===== config.mk =====
export PLATFORM = ihp-sg13g2
export DESIGN_NAME = mem_loader
export DESIGN_NICKNAME = d
export VERILOG_FILES = /design/src/rtl/mem_loader.sv
export SDC_FILE = /design/constraint.sdc
export NUM_CORES = 1
export LEC_CHECK = 0
export BUFFER_PORTS_ARGS = -buffer_cell sg13g2_buf_2
export CORE_AREA = 24 24 149 202
export CTS_BUF_LIST = sg13g2_buf_2 sg13g2_buf_4 sg13g2_buf_8
export CTS_CLUSTER_SIZE = 5
export DETAILED_ROUTE_END_ITERATION = 6
export DIE_AREA = 0 0 173 226
export HOLD_SLACK_MARGIN = 0.05
export PLACE_DENSITY_LB_ADDON = 0.08
export SLEW_MARGIN = 10
export SYNTH_ARGS = -nofsm -noshare
export SYNTH_HDL_FRONTEND = slang
export SYNTH_SLANG_ARGS = --single-unit

===== constraint.sdc =====
create_clock -name CLK -period 1.7 [get_ports CLK]
set_input_delay 0 -clock CLK [delete_from_list [all_inputs] [get_ports CLK]]
set_output_delay 0 -clock CLK [all_outputs]
set_load 0.05 [all_outputs]

===== src/rtl/mem_loader.sv =====
// Framed-stream program loader: writes payloads into system RAM and holds the
// 6502 in reset until a run command arrives.
module mem_loader #(
    parameter int unsigned TIMEOUT_CYCLES = 1000000,
    parameter logic [7:0]  SYNC_LOAD      = 8'h55,
    parameter logic [7:0]  SYNC_RUN       = 8'hAA
) (
    input  logic        CLK,
    input  logic        RST,
    input  logic [7:0]  RxData,
    input  logic        RxValid,
    output logic        RxReady,
    output logic        MemWE,
    output logic [15:0] MemAddress,
    output logic [7:0]  MemData,
    output logic        CpuHold,
    output logic        LoadDone,
    output logic        LoadError
);

    localparam int unsigned CW = $clog2(TIMEOUT_CYCLES + 1);

    typedef enum logic [2:0] {
        IDLE, ADDR_HI, ADDR_LO, LEN, DATA, CHK, RUN
    } state_t;

    state_t        state, next_state;
    logic          accept, busy, timeout;
    logic [CW-1:0] idle_cnt;
    logic [7:0]    checksum, chk_sum;
    logic [8:0]    count;
    logic [15:0]   ptr;

    assign accept  = RxValid && RxReady;
    assign busy    = (state != IDLE) && (state != RUN);
    assign chk_sum = checksum + RxData;
    // Abort on the edge that would bring the idle count up to TIMEOUT_CYCLES.
    assign timeout = busy && !accept && (idle_cnt == CW'(TIMEOUT_CYCLES - 1));

    always_ff @(posedge CLK) begin
        if (RST) state <= IDLE;
        else     state <= next_state;
    end

    always_comb begin
        next_state = state;
        if (timeout) begin
            next_state = IDLE;
        end else if (accept) begin
            case (state)
                IDLE: begin
                    if (RxData == SYNC_LOAD)     next_state = ADDR_HI;
                    else if (RxData == SYNC_RUN) next_state = RUN;
                end
                ADDR_HI: next_state = ADDR_LO;
                ADDR_LO: next_state = LEN;
                LEN:     next_state = DATA;
                DATA:    if (count == 9'd1) next_state = CHK;
                CHK:     next_state = IDLE;
                default: next_state = state;
            endcase
        end
    end

    always_comb begin
        RxReady = (state != RUN);
        CpuHold = (state != RUN);
    end

    always_ff @(posedge CLK) begin
        if (RST) begin
            MemWE      <= 1'b0;
            MemAddress <= '0;
            MemData    <= '0;
            LoadDone   <= 1'b0;
            LoadError  <= 1'b0;
            checksum   <= '0;
            count      <= '0;
            ptr        <= '0;
            idle_cnt   <= '0;
        end else begin
            MemWE    <= 1'b0;
            LoadDone <= 1'b0;
            if (busy && !accept && !timeout) idle_cnt <= idle_cnt + CW'(1);
            else                             idle_cnt <= '0;
            if (timeout) LoadError <= 1'b1;
            if (accept) begin
                case (state)
                    IDLE: begin
                        if (RxData == SYNC_LOAD) begin
                            checksum  <= '0;
                            LoadError <= 1'b0;
                        end
                    end
                    ADDR_HI: begin
                        ptr[15:8] <= RxData;
                        checksum  <= chk_sum;
                    end
                    ADDR_LO: begin
                        ptr[7:0] <= RxData;
                        checksum <= chk_sum;
                    end
                    LEN: begin
                        count    <= (RxData == 8'd0) ? 9'd256 : {1'b0, RxData};
                        checksum <= chk_sum;
                    end
                    DATA: begin
                        MemWE      <= 1'b1;
                        MemAddress <= ptr;
                        MemData    <= RxData;
                        ptr        <= ptr + 16'd1;
                        count      <= count - 9'd1;
                        checksum   <= chk_sum;
                    end
                    CHK: begin
                        if (chk_sum == 8'd0) LoadDone  <= 1'b1;
                        else                 LoadError <= 1'b1;
                    end
                    default: ;
                endcase
            end
        end
    end

endmodule


===== ihp-sg13g2_excerpts/config.mk =====
# Some lines of ihp-sg13g2/config.mk
# The design's config.mk overrides what is set with ?=.
export DONT_USE_CELLS += \
sg13g2_lgcp_1 \
sg13g2_sighold \
sg13g2_slgcp_1 \
sg13g2_dfrbp_2
export IO_PLACER_V ?= Metal2
export IO_PLACER_H ?= Metal3
export CORE_MARGIN ?= 17.5
export PLACE_DENSITY ?= 0.65
export MIN_ROUTING_LAYER    ?= Metal2
export MAX_ROUTING_LAYER    ?= Metal5

===== ihp-sg13g2_excerpts/tech.lef =====
# Some lines of ihp-sg13g2/lef/sg13g2_tech.lef
LAYER Metal2
  TYPE ROUTING ;
  DIRECTION VERTICAL ;
  PITCH 0.48 ;
  WIDTH 0.20 ;
END Metal2
LAYER Metal3
  TYPE ROUTING ;
  DIRECTION HORIZONTAL ;
  PITCH 0.42 ;
  WIDTH 0.20 ;
END Metal3
LAYER Metal4
  TYPE ROUTING ;
  DIRECTION VERTICAL ;
  PITCH 0.48 ;
  WIDTH 0.20 ;
END Metal4
LAYER Metal5
  TYPE ROUTING ;
  DIRECTION HORIZONTAL ;
  PITCH 0.42 ;
  WIDTH 0.20 ;
END Metal5
# Some lines of ihp-sg13g2/lef/sg13g2_stdcell.lef
SITE CoreSite
  CLASS CORE ;
  SIZE 0.48 BY 3.78 ;
END CoreSite

===== ihp-sg13g2_excerpts/setRC.tcl =====
# Some lines of ihp-sg13g2/setRC.tcl
# kohm/um and pF/um, for estimates until the routed wires are extracted.
set_layer_rc -layer Metal2 -resistance 2.53519E-03 -capacitance 1.69121E-04
set_layer_rc -layer Metal3 -resistance 1.54329E-03 -capacitance 1.82832E-04
set_layer_rc -layer Metal4 -resistance 6.31424E-04 -capacitance 1.66454E-04
set_layer_rc -layer Metal5 -resistance 6.84051E-04 -capacitance 8.57431E-05
set_wire_rc -signal -resistance 2.07259E-03 -capacitance 1.73072E-04
set_wire_rc -clock -resistance 2.48603E-03 -capacitance 1.44812E-04

===== ihp-sg13g2_excerpts/cells.lib =====
/* An excerpt, not the whole library; the values are those that the flow read. It holds, for a
   selection of cell families, the type with the most instances after synthesis (run 1). Some cells
   of the worst setup path after layout (run 1) are included. Delay tables are given for some arcs
   of that path, cut to the rows and columns near its slews and loads. Of an arc's conditions, only
   those that set its delay on the path are kept. Further tables are examples, with their first few
   index points only. Everything else is left out. */
/* ihp-sg13g2/lib/sg13g2_stdcell_typ_1p20V_25C.lib */
library (sg13g2_stdcell_typ_1p20V_25C) {
  delay_model : table_lookup;
  capacitive_load_unit (1,pf);
  leakage_power_unit : "1pW";
  time_unit : "1ns";
  voltage_unit : "1V";
  nom_temperature : 25;
  nom_voltage : 1.2;
  operating_conditions (sg13g2_stdcell_typ_1p20V_25C) {
    process : 1;
    temperature : 25;
    voltage : 1.2;
  }
  power_lut_template (POWER_7x7ds1) {
    variable_1 : input_transition_time;
    variable_2 : total_output_net_capacitance;
  }
  lu_table_template (TIMING_DELAY_7x7ds1) {
    variable_1 : input_net_transition;
    variable_2 : total_output_net_capacitance;
  }
  power_lut_template (passive_POWER_7x1ds1) {
    variable_1 : input_transition_time;
  }
  cell (sg13g2_a21oi_1) {
    area : 9.072;
    cell_leakage_power : 114.477;
    pin (Y) {
      direction : "output";
      function : "!((A1*A2)+B1)";
      timing () {
        related_pin : "A1";
        timing_sense : negative_unate;
        timing_type : combinational;
        cell_fall (TIMING_DELAY_7x7ds1) {
          index_1 ("0.0186, 0.0966");
          index_2 ("0.001, 0.0234");
          values ( \
            "0.0394872, 0.134277", \
            "0.0686326, 0.176287" \
          );
        }
      }
    }
    pin (A1) {
      direction : "input";
      capacitance : 0.00301392;
      rise_capacitance : 0.00298592;
      fall_capacitance : 0.00304192;
    }
    pin (A2) {
      direction : "input";
      capacitance : 0.00304949;
      rise_capacitance : 0.00309582;
      fall_capacitance : 0.00300316;
    }
    pin (B1) {
      direction : "input";
      capacitance : 0.00287829;
      rise_capacitance : 0.0029488;
      fall_capacitance : 0.00280779;
    }
  }
  cell (sg13g2_buf_2) {
    area : 9.072;
    pin (X) {
      direction : "output";
      function : "A";
      timing () {
        related_pin : "A";
        timing_sense : positive_unate;
        timing_type : combinational;
        cell_fall (TIMING_DELAY_7x7ds1) {
          index_1 ("0.0186, 0.0966, 0.174");
          index_2 ("0.001, 0.0468");
          values ( \
            "0.0610477, 0.122568", \
            "0.0973287, 0.160149", \
            "0.121182, 0.185907" \
          );
        }
      }
    }
    pin (A) {
      direction : "input";
      capacitance : 0.00261926;
      rise_capacitance : 0.002663;
      fall_capacitance : 0.00257552;
    }
  }
  cell (sg13g2_dfrbpq_1) {
    area : 48.9888;
    cell_leakage_power : 510.516;
    pin (Q) {
      direction : "output";
      function : "IQ";
    }
    pin (CLK) {
      direction : "input";
      capacitance : 0.00276968;
      rise_capacitance : 0.00296935;
      fall_capacitance : 0.00253673;
      internal_power () {
        rise_power (passive_POWER_7x1ds1) {
          index_1 ("0.0186, 0.0966");
          values ( \
            "0.0110468, 0.0106605" \
          );
        }
      }
    }
    pin (D) {
      direction : "input";
      capacitance : 0.00141962;
      rise_capacitance : 0.00140953;
      fall_capacitance : 0.00142972;
    }
    pin (RESET_B) {
      direction : "input";
      capacitance : 0.00508666;
      rise_capacitance : 0.00509659;
      fall_capacitance : 0.00507838;
    }
    ff (IQ,IQN) {
      clear : "RESET_B'";
      clocked_on : "CLK";
      next_state : "D";
    }
  }
  cell (sg13g2_nand2_1) {
    area : 7.2576;
    cell_leakage_power : 81.2456;
    pin (Y) {
      direction : "output";
      function : "!(A*B)";
      internal_power () {
        related_pin : "B";
        rise_power (POWER_7x7ds1) {
          index_1 ("0.0186, 0.0966, 0.174");
          index_2 ("0.001, 0.0234");
          values ( \
            "0.00191815, 0.00206323", \
            "0.00176814, 0.00192937", \
            "0.00188254, 0.00186873" \
          );
        }
      }
    }
    pin (A) {
      direction : "input";
      capacitance : 0.00288593;
      rise_capacitance : 0.00292764;
      fall_capacitance : 0.00284422;
    }
    pin (B) {
      direction : "input";
      capacitance : 0.00297812;
      rise_capacitance : 0.00309603;
      fall_capacitance : 0.0028602;
    }
  }
  cell (sg13g2_nand4_1) {
    area : 10.8864;
    pin (Y) {
      direction : "output";
      function : "!(A*B*C*D)";
      timing () {
        related_pin : "C";
        timing_sense : negative_unate;
        timing_type : combinational;
        cell_fall (TIMING_DELAY_7x7ds1) {
          index_1 ("0.174, 0.3294");
          index_2 ("0.001, 0.0234");
          values ( \
            "0.122763, 0.31317", \
            "0.149237, 0.359991" \
          );
        }
      }
    }
    pin (A) {
      direction : "input";
      capacitance : 0.00287103;
      rise_capacitance : 0.00290247;
      fall_capacitance : 0.00283958;
    }
    pin (B) {
      direction : "input";
      capacitance : 0.00301034;
      rise_capacitance : 0.00310698;
      fall_capacitance : 0.00291369;
    }
    pin (C) {
      direction : "input";
      capacitance : 0.00302907;
      rise_capacitance : 0.00313842;
      fall_capacitance : 0.00291972;
    }
    pin (D) {
      direction : "input";
      capacitance : 0.00299934;
      rise_capacitance : 0.00312127;
      fall_capacitance : 0.00287742;
    }
  }
  cell (sg13g2_nor2_1) {
    area : 7.2576;
    cell_leakage_power : 82.9235;
    pin (Y) {
      direction : "output";
      function : "!(A+B)";
    }
    pin (A) {
      direction : "input";
      capacitance : 0.00304068;
      rise_capacitance : 0.00301218;
      fall_capacitance : 0.00306918;
    }
    pin (B) {
      direction : "input";
      capacitance : 0.00291906;
      rise_capacitance : 0.00299277;
      fall_capacitance : 0.00284534;
    }
  }
  cell (sg13g2_nor4_1) {
    area : 10.8864;
    pin (Y) {
      direction : "output";
      function : "!(A+B+C+D)";
      timing () {
        related_pin : "D";
        timing_sense : negative_unate;
        timing_type : combinational;
        cell_rise (TIMING_DELAY_7x7ds1) {
          index_1 ("0.0966, 0.174, 0.3294");
          index_2 ("0.001, 0.0234, 0.039");
          values ( \
            "0.0957404, 0.36616, 0.550425", \
            "0.114737, 0.393262, 0.577371", \
            "0.142229, 0.450934, 0.636209" \
          );
        }
      }
    }
    pin (A) {
      direction : "input";
      capacitance : 0.00298675;
      rise_capacitance : 0.0029524;
      fall_capacitance : 0.00302109;
    }
    pin (B) {
      direction : "input";
      capacitance : 0.003003;
      rise_capacitance : 0.00299387;
      fall_capacitance : 0.00301212;
    }
    pin (C) {
      direction : "input";
      capacitance : 0.00297233;
      rise_capacitance : 0.00298617;
      fall_capacitance : 0.00295848;
    }
    pin (D) {
      direction : "input";
      capacitance : 0.00283259;
      rise_capacitance : 0.00292446;
      fall_capacitance : 0.00274073;
    }
  }
  cell (sg13g2_o21ai_1) {
    area : 9.072;
    cell_leakage_power : 126.64;
    pin (Y) {
      direction : "output";
      function : "!((A1+A2)*B1)";
      timing () {
        related_pin : "B1";
        timing_sense : negative_unate;
        timing_type : combinational;
        when : "(!A1 * A2)";
        cell_fall (TIMING_DELAY_7x7ds1) {
          index_1 ("0.0966, 0.174, 0.3294");
          index_2 ("0.001, 0.0234");
          values ( \
            "0.0513187, 0.164905", \
            "0.0623565, 0.198658", \
            "0.0764785, 0.250706" \
          );
        }
      }
    }
    pin (A1) {
      direction : "input";
      capacitance : 0.00337155;
      rise_capacitance : 0.00346418;
      fall_capacitance : 0.00327892;
    }
    pin (A2) {
      direction : "input";
      capacitance : 0.0033406;
      rise_capacitance : 0.00352754;
      fall_capacitance : 0.00315366;
    }
    pin (B1) {
      direction : "input";
      capacitance : 0.00320963;
      rise_capacitance : 0.00329962;
      fall_capacitance : 0.00311964;
    }
  }
}

# Cells and area after synthesis (run 1), for the excerpt's cell types
[synth_cells_by_type]
columns = ["cell_type", "count", "area_um2"]
rows = [
  ["nand2_1", 93, 675.0],
  ["dfrbpq_1", 83, 4066.1],
  ["nor2_1", 63, 457.2],
  ["a21oi_1", 52, 471.7],
  ["o21ai_1", 50, 453.6],
  ["buf_2", 13, 117.9],
  ["nand4_1", 8, 87.1],
  ["nor4_1", 8, 87.1],
  ["types not in the excerpt (25)", 217, 2386.8],
  ["total", 587, 8802.5],
]

# Slew, load and delay along the final worst setup path (run 1)
# Loads are pin plus wire capacitance. Wire resistance can move a delay away from a plain table lookup.
[layout_path_start]
path_kind = "input to register"
port_arrival_ns = 0.0000
[layout_arcs]
columns = ["cell_type", "pins", "edges", "wire_delay_in_ns", "input_transition_ns", "output_load_pF", "cell_delay_ns", "t_out_ns"]
rows = [
  ["dlygate4sd3_1", "A to X", "fall to fall", 0.0000, 0.0000, 0.0035, 0.3573, 0.3574],
  ["buf_2", "A to X", "fall to fall", 0.0000, 0.0383, 0.0322, 0.1120, 0.4694],
  ["buf_1", "A to X", "fall to fall", 0.0008, 0.0614, 0.0507, 0.1869, 0.6570],
  ["nor4_1", "D to Y", "fall to rise", 0.0005, 0.1614, 0.0102, 0.2260, 0.8836],
  ["nand4_1", "C to Y", "rise to fall", 0.0001, 0.2335, 0.0041, 0.1606, 1.0442],
  ["a21oi_1", "A1 to Y", "fall to rise", 0.0000, 0.1018, 0.0108, 0.1348, 1.1791],
  ["o21ai_1", "B1 to Y", "rise to fall", 0.0002, 0.1244, 0.0210, 0.1635, 1.3428],
  ["a21o_1", "B1 to X", "fall to fall", 0.0002, 0.1470, 0.0038, 0.1460, 1.4891],
  ["a21oi_1", "A2 to Y", "fall to rise", 0.0000, 0.0316, 0.0065, 0.0922, 1.5813],
  ["a21oi_1", "A1 to Y", "rise to fall", 0.0001, 0.0853, 0.0030, 0.0740, 1.6554],
]
[layout_capture]
t_arrival_ns = 1.6554
t_required_ns = 1.8097
slack_ns = 0.1543

==> results of run 1 <==
stage by stage:
step	instance area (um2)	power (uW)
floorplan	9399	4001
global placement	9609	4292
detailed placement	9609	4311
CTS	10180	5644
global route	10180	5892
finish	10180	5595
metal layers:
layer | GRT usage, % | wire length [um] | vias up
Metal2 | 17.49 | 9944 | 1883
Metal4 | 0 | 830 | 0
Metal1 | - | - | 2264
Metal3 | 8.011 | 6387 | 115
Metal5 | 0 | 0 | -
synth_stat cells, types with 6 or more instances:
master and count:
sg13g2_a21oi_1 52, sg13g2_a22oi_1 25, sg13g2_and2_1 10, sg13g2_and3_1 7
sg13g2_buf_1 27, sg13g2_buf_2 13, sg13g2_buf_4 7, sg13g2_dfrbpq_1 83
sg13g2_inv_1 15, sg13g2_mux2_1 6, sg13g2_nand2_1 93, sg13g2_nand2b_1 16
sg13g2_nand3_1 16, sg13g2_nand4_1 8, sg13g2_nor2_1 63, sg13g2_nor2b_1 6
sg13g2_nor3_1 9, sg13g2_nor4_1 8, sg13g2_o21ai_1 50, sg13g2_or2_1 7
sg13g2_xnor2_1 21, sg13g2_xor2_1 14
path summary, 6_finish.rpt:
kind / to / cells after the start
setup / recovery: state[2] / 10
hold / removal: idle_cnt[11] / 4
setup reg to reg: LoadDone / 7
hold reg to reg: MemAddress[11] / 2
tightest hold or removal path: stages:
cell and delay (ns):
sg13g2_buf_2 0.08, sg13g2_a21oi_1 0.05, sg13g2_nand2_1 0.10, sg13g2_nor2_1 0.06
final cells by class:
class / instances / share of cell area (%)
tie cells: 83 / 5.918
multi-input cells: 438 / 40.89
repair buffers: 92 / 7.807
clock buffers: 17 / 3.939
flip-flops and latches: 83 / 39.95
clock inverters: 13 / 0.6952
inverters: 15 / 0.8021
power groups by stage:
stage / Clock [uW] / Sequential [uW] / Combinational, uW
6_report: 1300 / 3050 / 1250
5_1_grt: 1430 / 3070 / 1390
4_1_cts: 1340 / 3050 / 1250
3_5_place_dp: 0 / 3080 / 1230
3_3_place_gp: 0 / 3070 / 1220
2_1_floorplan: 0 / 3070 / 928
layout by cell type (no fill, tap or decap), drive strengths merged, types with 8 or more instances in the layout:
master	n
a21oi	52
a22oi	25
and2	10
buf	103
dfrbpq	83
inv	28
nand2	95
nand2b	16
nand3	16
nand4	8
nor2	65
nor3	13
nor4	9
o21ai	50
tiehi	83
xnor2	21
xor2	14
flip-flops by register name (all words and copies together), names as in the netlist:
register    cells
LoadDone        1
LoadError       1
MemAddress     16
MemData         8
MemWE           1
checksum        8
count           9
idle_cnt       20
ptr            16
state           3
cells by family after synthesis:
logic type | after synthesis | synth area share [%]
and+or+nand+nor | 262 | 25.46
AOI/OAI and AO/OA | 135 | 14.81
DFF | 83 | 46.19
buffers and inverters | 65 | 6.452
xor gates and xnor gates | 35 | 5.771
muxes | 6 | 1.237
other | 1 | 0.08245
==> flow_summary.toml, run 1 <==
[clock_tree]
cts_htree_levels = 4
cts_max_path_buffers = 2
postCtsSetupRepairBufs = 0
cts_tree = "built"
post_cts_resized = 0
hold_buffers = 6
root_buf_cell = "sg13g2_buf_8"
path_clk_slew_ns = 0.03
numClockSinks = 83
clk-insertion-delay-late_ns = 0.23
tritoncts.num_buffers = 17

[synthesis]
ys_ff_latch = 83
synth_warnings = 1
yosys-top-cells-area = "sg13g2_dfrbpq_1, sg13g2_nand2_1, sg13g2_a21oi_1, sg13g2_nor2_1, sg13g2_o21ai_1"
yosysTopAreaCell = "sg13g2_dfrbpq_1"
yosys.cell_types.count = 33
synth_top_flop_cell = "sg13g2_dfrbpq_1"
synth_top_area_share_pct = 46.19
mappedNetlistArea_mm2 = 0.008803
syn_inst_count = 587
synth_sequential_area_ratio_pct = 46.19
post_synth.cell_area_avg_um2 = 15.00

[timing]
timing.final.setup_violations = 0
pins_over_their_fanout_limit = 1
max_slew_margin_pct = 87.16
setup_slack_ns = 0.1543
timing.final.hold_violations = 0
min_period_over_period_pct = 90.93
worst_pin_slew_ns = 0.3221
clock.fmax_mhz = 646.9
layout_min_cycle_time_ns = 1.546
rsz0062_at_grt = "false"
max_clock_skew_ns = 0.006623
setup_tns_ns = 0
holdWs_ns = 0.09824
drv_slew = 0

[critical_path]
timing.critical_path.required_ns = 1.81
cpLargestDelayFamily = "buffers and inverters"
crit_chain = "dlygate4sd3_1, buf_2, buf_1, nor4_1, nand4_1, a21oi_1, o21ai_1, a21o_1, a21oi_1, a21oi_1"
path_buf_inv = 3
max_stage_delay_ns = 0.36
worst_setup_path_start_kind = "primary input"
setup.reg_to_reg.worst_slack_ns = 0.22
critPathCaptureType = "flop"
criticalPathCategory = "primary input to flop"
crit_top_cell = "sg13g2_a21oi_1"
cp_max_fo = 7
setup.worst_path.start = "RxData[0]"
worst_r2r_startpoint = "checksum[1]"
cp_data_arrival_time_ns = 1.66
crit_path_top_delay_cell = "sg13g2_dlygate4sd3_1"

[status]
failed_checks = "fanout limit"
run_status = "finished, violations left"

[global_route]
largest_net_degree_at_the_start_of_global_routing = 17
grt_antenna_before_repair = 0
gr-total-overflow = 0
grt_first_pass_wirelength_mm = 27.84
first_global_vias = 4278
gr-usage-all-layers_pct = 6.098

[place]
io_buffers = 39
dpl_worst_slack_ns = 0.2030
hpwlAfterDp_mm = 13.36
gp_congestion = 0.4735
place_inst = 705

[pwr]
internal_power_uw = 4109
switchingPower_uw = 1485
p_per_area_mw_per_mm2 = 549.7
power_frac_seq_pct = 54.5
power.switching_fraction_pct = 26.54
pwr-share-comb_pct = 22.3
peakVddDrop_mv = 11.66
static-leakage-power_uw = 0.7464
clockPowerShare_pct = 23.2

[die]
floorplan.die.height_um = 226
tapCellCount = 0
initial_utilization_pct = 40.57
fp.dieArea_mm2 = 0.03910
floorplan.die.width_um = 173
floorplan.rows = 46
fp.coreArea_mm2 = 0.02170
io_pins = 40

[cells_and_area]
finish.utilization_pct = 46.91
antenna-diode-count = 0
fill_cells = 1358
multi_input_area_mm2 = 0.004162
fin_nets = 741
regArea_mm2 = 0.004066
area_delta_synth_final_pct = 15.62
post_layout_nonfiller_instances = 741
drive_above_1_share_pct = 8.907

[min_path]
worstHoldStart = "RxValid"
hold_class = "primary input to flop"

[drt]
drt-pass1-iter-count = 4
post-route-drc-count = 0
drt-initial-drc-count = 206
antenna_left = 0
postRouteWirelength_mm = 17.16
vias = 4262
wire_per_inst_um = 23.16
avgViaCountPerCell = 5.752

[run]
max-cap-violations = 0
No activity file was read; power rests on OpenSTA's default activity.
==> run 2, diff against run 1 <==
--- a/config.mk
+++ b/config.mk
@@ -5,12 +5,13 @@
 export SDC_FILE = /design/constraint.sdc
 export NUM_CORES = 1
 export LEC_CHECK = 0
+export ABC_AREA = 1
 export BUFFER_PORTS_ARGS = -buffer_cell sg13g2_buf_2
-export CORE_AREA = 24 24 149 202
+export CORE_AREA = 24 24 144 195
 export CTS_BUF_LIST = sg13g2_buf_2 sg13g2_buf_4 sg13g2_buf_8
 export CTS_CLUSTER_SIZE = 5
 export DETAILED_ROUTE_END_ITERATION = 6
-export DIE_AREA = 0 0 173 226
+export DIE_AREA = 0 0 168 219
 export HOLD_SLACK_MARGIN = 0.05
 export PLACE_DENSITY_LB_ADDON = 0.08
 export SLEW_MARGIN = 10
==> flow_summary.toml, run 2 <==
[status]
run_status = "finished, violations left"
failed_checks = "fanout limit"

[critical_path]
cp_max_fo = 5
timing.critical_path.required_ns = 1.81
max_stage_delay_ns = 0.36
crit_top_cell = "sg13g2_nand2_1"
critPathCaptureType = "flop"
crit_path_top_delay_cell = "sg13g2_dlygate4sd3_1"
criticalPathCategory = "primary input to flop"
cp_data_arrival_time_ns = 1.69
crit_chain = "dlygate4sd3_1, buf_2, xnor2_1, nor2_1, nor2b_1, nand2_1, nand3_1, nand2_1, nand2_1, nand2_1, nand2_1, nand2_1, nand2_1, nand2_1, nand2_1, nand2_1, nor3_1, nor2b_1"
worst_setup_path_start_kind = "primary input"

[global_route]
first_global_vias = 3916
grt_first_pass_wirelength_mm = 23.98
grt_antenna_before_repair = 0
gr-total-overflow = 0
largest_net_degree_at_the_start_of_global_routing = 17
gr-usage-all-layers_pct = 5.605

[place]
hpwlAfterDp_mm = 11.50
gp_congestion = 0.4884
dpl_worst_slack_ns = 0.02534
io_buffers = 39

[timing]
setup_slack_ns = 0.1193
drv_slew = 0
timing.final.setup_violations = 0
rsz0062_at_grt = "true"
max_clock_skew_ns = 0.003222
worst_pin_slew_ns = 0.4141
layout_min_cycle_time_ns = 1.581
min_period_over_period_pct = 92.98
holdWs_ns = 0.06868
pins_over_their_fanout_limit = 1
max_slew_margin_pct = 83.48
clock.fmax_mhz = 632.6
timing.final.hold_violations = 0

[drt]
wire_per_inst_um = 19.48
metal4_wirelength_um = 550
antenna_left = 0
post-route-drc-count = 0
postRouteWirelength_mm = 14.86
vias = 4031
detailroute.wirelength.metal3_mm = 5.877
avgViaCountPerCell = 5.283
drt-initial-drc-count = 191
wl_metal2_mm = 8.426
drt-pass1-iter-count = 4

[synthesis]
ys_ff_latch = 83
synth_warnings = 1
yosysTopAreaCell = "sg13g2_dfrbpq_1"
synth_top_flop_cell = "sg13g2_dfrbpq_1"
syn_inst_count = 574
post_synth.cell_area_avg_um2 = 14.16
mappedNetlistArea_mm2 = 0.008127
synth_sequential_area_ratio_pct = 50.03
yosys-top-cells-area = "sg13g2_dfrbpq_1, sg13g2_a21oi_1, sg13g2_nor2_1, sg13g2_inv_1, sg13g2_o21ai_1"
yosys.cell_types.count = 24
post-synth-top-count-cell = "sg13g2_inv_1"
synth_top_area_share_pct = 50.03
synth_top_cells_by_count = "sg13g2_inv_1, sg13g2_dfrbpq_1, sg13g2_nor2_1"

[die]
tapCellCount = 0
floorplan.die.width_um = 168
fp.dieArea_mm2 = 0.03679
fp.coreArea_mm2 = 0.01996
initial_utilization_pct = 40.72
io_pins = 40
floorplan.die.height_um = 219
floorplan.rows = 44

[clock_tree]
root_buf_cell = "sg13g2_buf_8"
path_clk_slew_ns = 0.03
tritoncts.num_buffers = 17
clk-insertion-delay-late_ns = 0.23
cts_htree_levels = 4
cts_max_path_buffers = 2
cts_tree = "built"
numClockSinks = 83

[pwr]
design_power_total_uw = 5663
static-leakage-power_uw = 0.6620
peakVddDrop_mv = 14.94
p_per_area_mw_per_mm2 = 569.9

[run]
max-cap-violations = 0

[cells_and_area]
fin_nets = 763
layout.cells.most_common_list = "sg13g2_inv_1, sg13g2_tiehi, sg13g2_dfrbpq_1"
regMostFlops = "idle_cnt"
antenna-diode-count = 0
area_delta_synth_final_pct = 22.26
largest_reg_flops = 20
fill_cells = 1184
drive_above_1_share_pct = 10.75
largest_registers = "idle_cnt x20, MemAddress x16, ptr x16"
layout_commonest_cell = "sg13g2_inv_1"

[min_path]
hold_class = "primary input to flop"
==> run 2: changes by cell type in the layout (fill, tap and decap cells not counted), moves of 9 or more <==
cell / previous run / this run
sg13g2_a21oi_1: 52 / 64
sg13g2_nor3_1: 9 / 31
sg13g2_xnor2_1: 21 / 6
sg13g2_nand2_1: 93 / 62
sg13g2_a22oi_1: 25 / 0
sg13g2_inv_1: 28 / 100
sg13g2_nand3_1: 16 / 25
==> run 2: cell type report <==
| cell class | count | area (um2) | share of cell area, % |
|---|---|---|---|
| sequential | 83 | 4075 | 41.02 |
| multi-input combinational | 378 | 3418 | 34.40 |
| timing repair buffer | 102 | 894.5 | 9.003 |
| tie | 83 | 602.4 | 6.063 |
| inverter | 87 | 473.6 | 4.766 |
| clock buffer | 17 | 401.0 | 4.036 |
| clock inverter | 13 | 70.76 | 0.7122 |
==> run 2: worst max-delay path: cells and delay by family <==
family / cells / cell delay [ns]
xor gates and xnor gates: 1 / 0.12
buffers and inverters: 2 / 0.47
and+or+nand+nor: 15 / 1.08
==> run 2: metrics by stage <==
stage               instances  instance area, um2  setup TNS (ns)  util [%]
global placement          710                9186               0     46.03
global route              763                9936        -0.08414     49.78
floorplan                 656                8722               0         -
CTS                       748                9789               0     49.05
finish                    763                9936               0     49.78
detailed placement        710                9186               0     46.03
==> run 2: timing repair <==
action | 4_1_cts | 5_1_grt
setup buffers | 0 | 15
hold endpoints to repair | 8 | 0
hold buffers | 8 | 0
endpoints found under the setup margin | 0 | 9
resized for setup | 0 | 9
==> run 2: per-layer routing <==
metal	global-route usage (%)	part of all wire [%]
Metal3	8.118	40
Metal5	0	0.054
Metal2	15.04	57
Metal4	0.04856	3.7
==> run 2: final timing paths <==
check                   start          end  slack [ns]  depth (start not counted)
setup / recovery    RxData[1]    LoadError        0.12                         18
hold / removal      RxData[5]   MemData[5]        0.07                          3
setup reg to reg       ptr[1]      ptr[15]        0.12                         16
hold reg to reg   idle_cnt[0]  idle_cnt[0]        0.26                          1
==> run 2: report_power, final <==
group | total (uW) | switching, uW | internal [uW]
clock network | 1280 | 527 | 751
registers | 3160 | 135 | 3020
logic | 1230 | 826 | 403
total | 5660 | 1490 | 4170
==> run 2: cell families after synthesis <==
group	synth area share [%]
other cells	0.08931
simple gates	24.54
compound gates	14.76
flops	50.03
buf+inv	8.082
xor+xnor	2.501
==> run 3, diff against run 2 <==
--- a/config.mk
+++ b/config.mk
@@ -7,11 +7,11 @@
 export LEC_CHECK = 0
 export ABC_AREA = 1
 export BUFFER_PORTS_ARGS = -buffer_cell sg13g2_buf_2
-export CORE_AREA = 24 24 144 195
+export CORE_AREA = 24 24 126 169
 export CTS_BUF_LIST = sg13g2_buf_2 sg13g2_buf_4 sg13g2_buf_8
 export CTS_CLUSTER_SIZE = 5
 export DETAILED_ROUTE_END_ITERATION = 6
-export DIE_AREA = 0 0 168 219
+export DIE_AREA = 0 0 150 193
 export HOLD_SLACK_MARGIN = 0.05
 export PLACE_DENSITY_LB_ADDON = 0.08
 export SLEW_MARGIN = 10
==> flow_summary.toml, run 3 (synthesized netlist as in run 2, its figures left out) <==
[clock_tree]
clk-insertion-delay-late_ns = 0.23
numClockSinks = 83
cts_tree = "built"
tritoncts.num_buffers = 17
root_buf_cell = "sg13g2_buf_8"
cts_htree_levels = 4
cts_max_path_buffers = 2
path_clk_slew_ns = 0.03

[die]
fp.dieArea_mm2 = 0.02895
io_pins = 40
floorplan.die.height_um = 193
floorplan.rows = 37
tapCellCount = 0
floorplan.die.width_um = 150
fp.coreArea_mm2 = 0.01423
initial_utilization_pct = 57.10

[critical_path]
critPathCaptureType = "flop"
max_stage_delay_ns = 0.20
timing.critical_path.required_ns = 1.81
criticalPathCategory = "flop to flop"
cp_max_fo = 5
worst_setup_path_start_kind = "flop"
cp_data_arrival_time_ns = 1.85
crit_chain = "nand2_2, nor3_2, nand4_1, nor3_2, nand3_1, nor3_2, nand3_1, nor3_2, nand3_1, a21oi_1"
crit_top_cell = "sg13g2_nor3_2"
crit_path_top_delay_cell = "sg13g2_nand4_1"

[run]
max-cap-violations = 0

[timing]
min_period_over_period_pct = 102.2
max_clock_skew_ns = 0.007202
max_slew_margin_pct = 85.44
holdWs_ns = 0.05102
setup_slack_ns = -0.03747
clock.fmax_mhz = 575.5
drv_slew = 0
pins_over_their_fanout_limit = 1
layout_min_cycle_time_ns = 1.737
rsz0062_at_grt = "true"
timing.final.setup_violations = 2
worst_pin_slew_ns = 0.3652
timing.final.hold_violations = 0

[pwr]
p_per_area_mw_per_mm2 = 569.1
internal_power_uw = 4188
pwr-share-comb_pct = 22.1
switchingPower_uw = 1486
static-leakage-power_uw = 0.3112
clockPowerShare_pct = 22.4
peakVddDrop_mv = 5.140
power_frac_seq_pct = 55.5
power.switching_fraction_pct = 26.18

[cells_and_area]
largest_registers = "idle_cnt x20, MemAddress x16, ptr x16"
layout_commonest_cell = "sg13g2_inv_1"
regMostFlops = "idle_cnt"
post_layout_nonfiller_instances = 762
antenna-diode-count = 0
area_delta_synth_final_pct = 22.68
layout.cells.most_common_list = "sg13g2_inv_1, sg13g2_tiehi, sg13g2_dfrbpq_1"
fin_nets = 762
multi_input_area_mm2 = 0.003433
drive_above_1_share_pct = 11.42
largest_reg_flops = 20
regArea_mm2 = 0.004073
finalInstanceArea_mm2 = 0.009970
fill_cells = 708

[drt]
detailroute.wirelength.metal3_mm = 5.563
post-route-drc-count = 0
postRouteWirelength_mm = 14.65
metal4_wirelength_um = 844
wl_metal2_mm = 8.237
drt-initial-drc-count = 273
antenna_left = 0
vias = 4120
drt-pass1-iter-count = 4
wire_per_inst_um = 19.23
avgViaCountPerCell = 5.407

[global_route]
largest_net_degree_at_the_start_of_global_routing = 17
grt_antenna_before_repair = 0
gr-total-overflow = 0
grt_first_pass_wirelength_mm = 23.50
gr-usage-all-layers_pct = 7.162
first_global_vias = 3908

[min_path]
hold_class = "primary input to flop"

[place]
io_buffers = 39
place_inst = 709
gp_congestion = 0.4768
hpwlAfterDp_mm = 11.31
placedInstanceArea_mm2 = 0.009204

[status]
run_status = "finished, violations left"
failed_checks = "fanout limit, setup timing"
## run 3: metal layers
layer   share of wire (%)  global-route usage, %  vias to the layer above
Metal5              0.061                      0                        -
Metal4                5.8                 0.2220                        2
Metal3                 38                  9.305                      124
Metal2                 56                  20.41                     1784
Metal1                  -                      -                     2210
## run 3: power by group through the flow
stage                     logic (uW)  registers, uW  clock network (uW)
after CTS                       1240           3150                1300
after global placement          1190           3170                   0
after detailed placement        1230           3170                   0
after global routing            1400           3170                1370
final                           1250           3150                1270
after floorplan                  752           3280                   0
## run 3: metrics by stage
step	power (uW)	util (%)	setup TNS (ns)	setup WS, ns
5_1_grt	5944	70.05	-0.7285	-0.2080
4_1_cts	5695	69.02	0	0.001602
6_report	5674	70.05	-0.05655	-0.03747
3_3_place_gp	4361	64.67	0	0.1168
2_1_floorplan	4029	-	0	0.1843
3_5_place_dp	4400	64.67	0	0.02212
## run 3: repair_timing
item	4_1_cts	5_1_grt
endpoints found under the setup margin	0	20
hold buffers	9	0
gates resized for setup	0	12
hold endpoints to repair	9	0
setup buffers	0	14
## run 3: worst max-delay path: cells and delay by family, from the launching register on
family,cells,cell delay [ns]
and+or+nand+nor,9,1.36
DFF,1,0.19
AOI/OAI and AO/OA,1,0.07
## run 3: final cells by class
type | instances | share of cell area, %
flip-flops and latches | 83 | 40.86
tie cells | 83 | 6.042
clock buffers | 17 | 4.022
multi-input cells | 378 | 34.43
clock inverters | 13 | 0.7097
inverters | 87 | 4.750
repair buffers | 101 | 9.190
## run 3: path summary, 6_finish.rpt
path                       from       endpoint  slack (ns)  cells after the start
setup reg to reg    idle_cnt[1]   idle_cnt[19]       -0.04                     10
setup / recovery    idle_cnt[1]   idle_cnt[19]       -0.04                     10
hold / removal              RST       count[1]        0.05                      4
hold reg to reg   MemAddress[8]  MemAddress[8]        0.28                      2
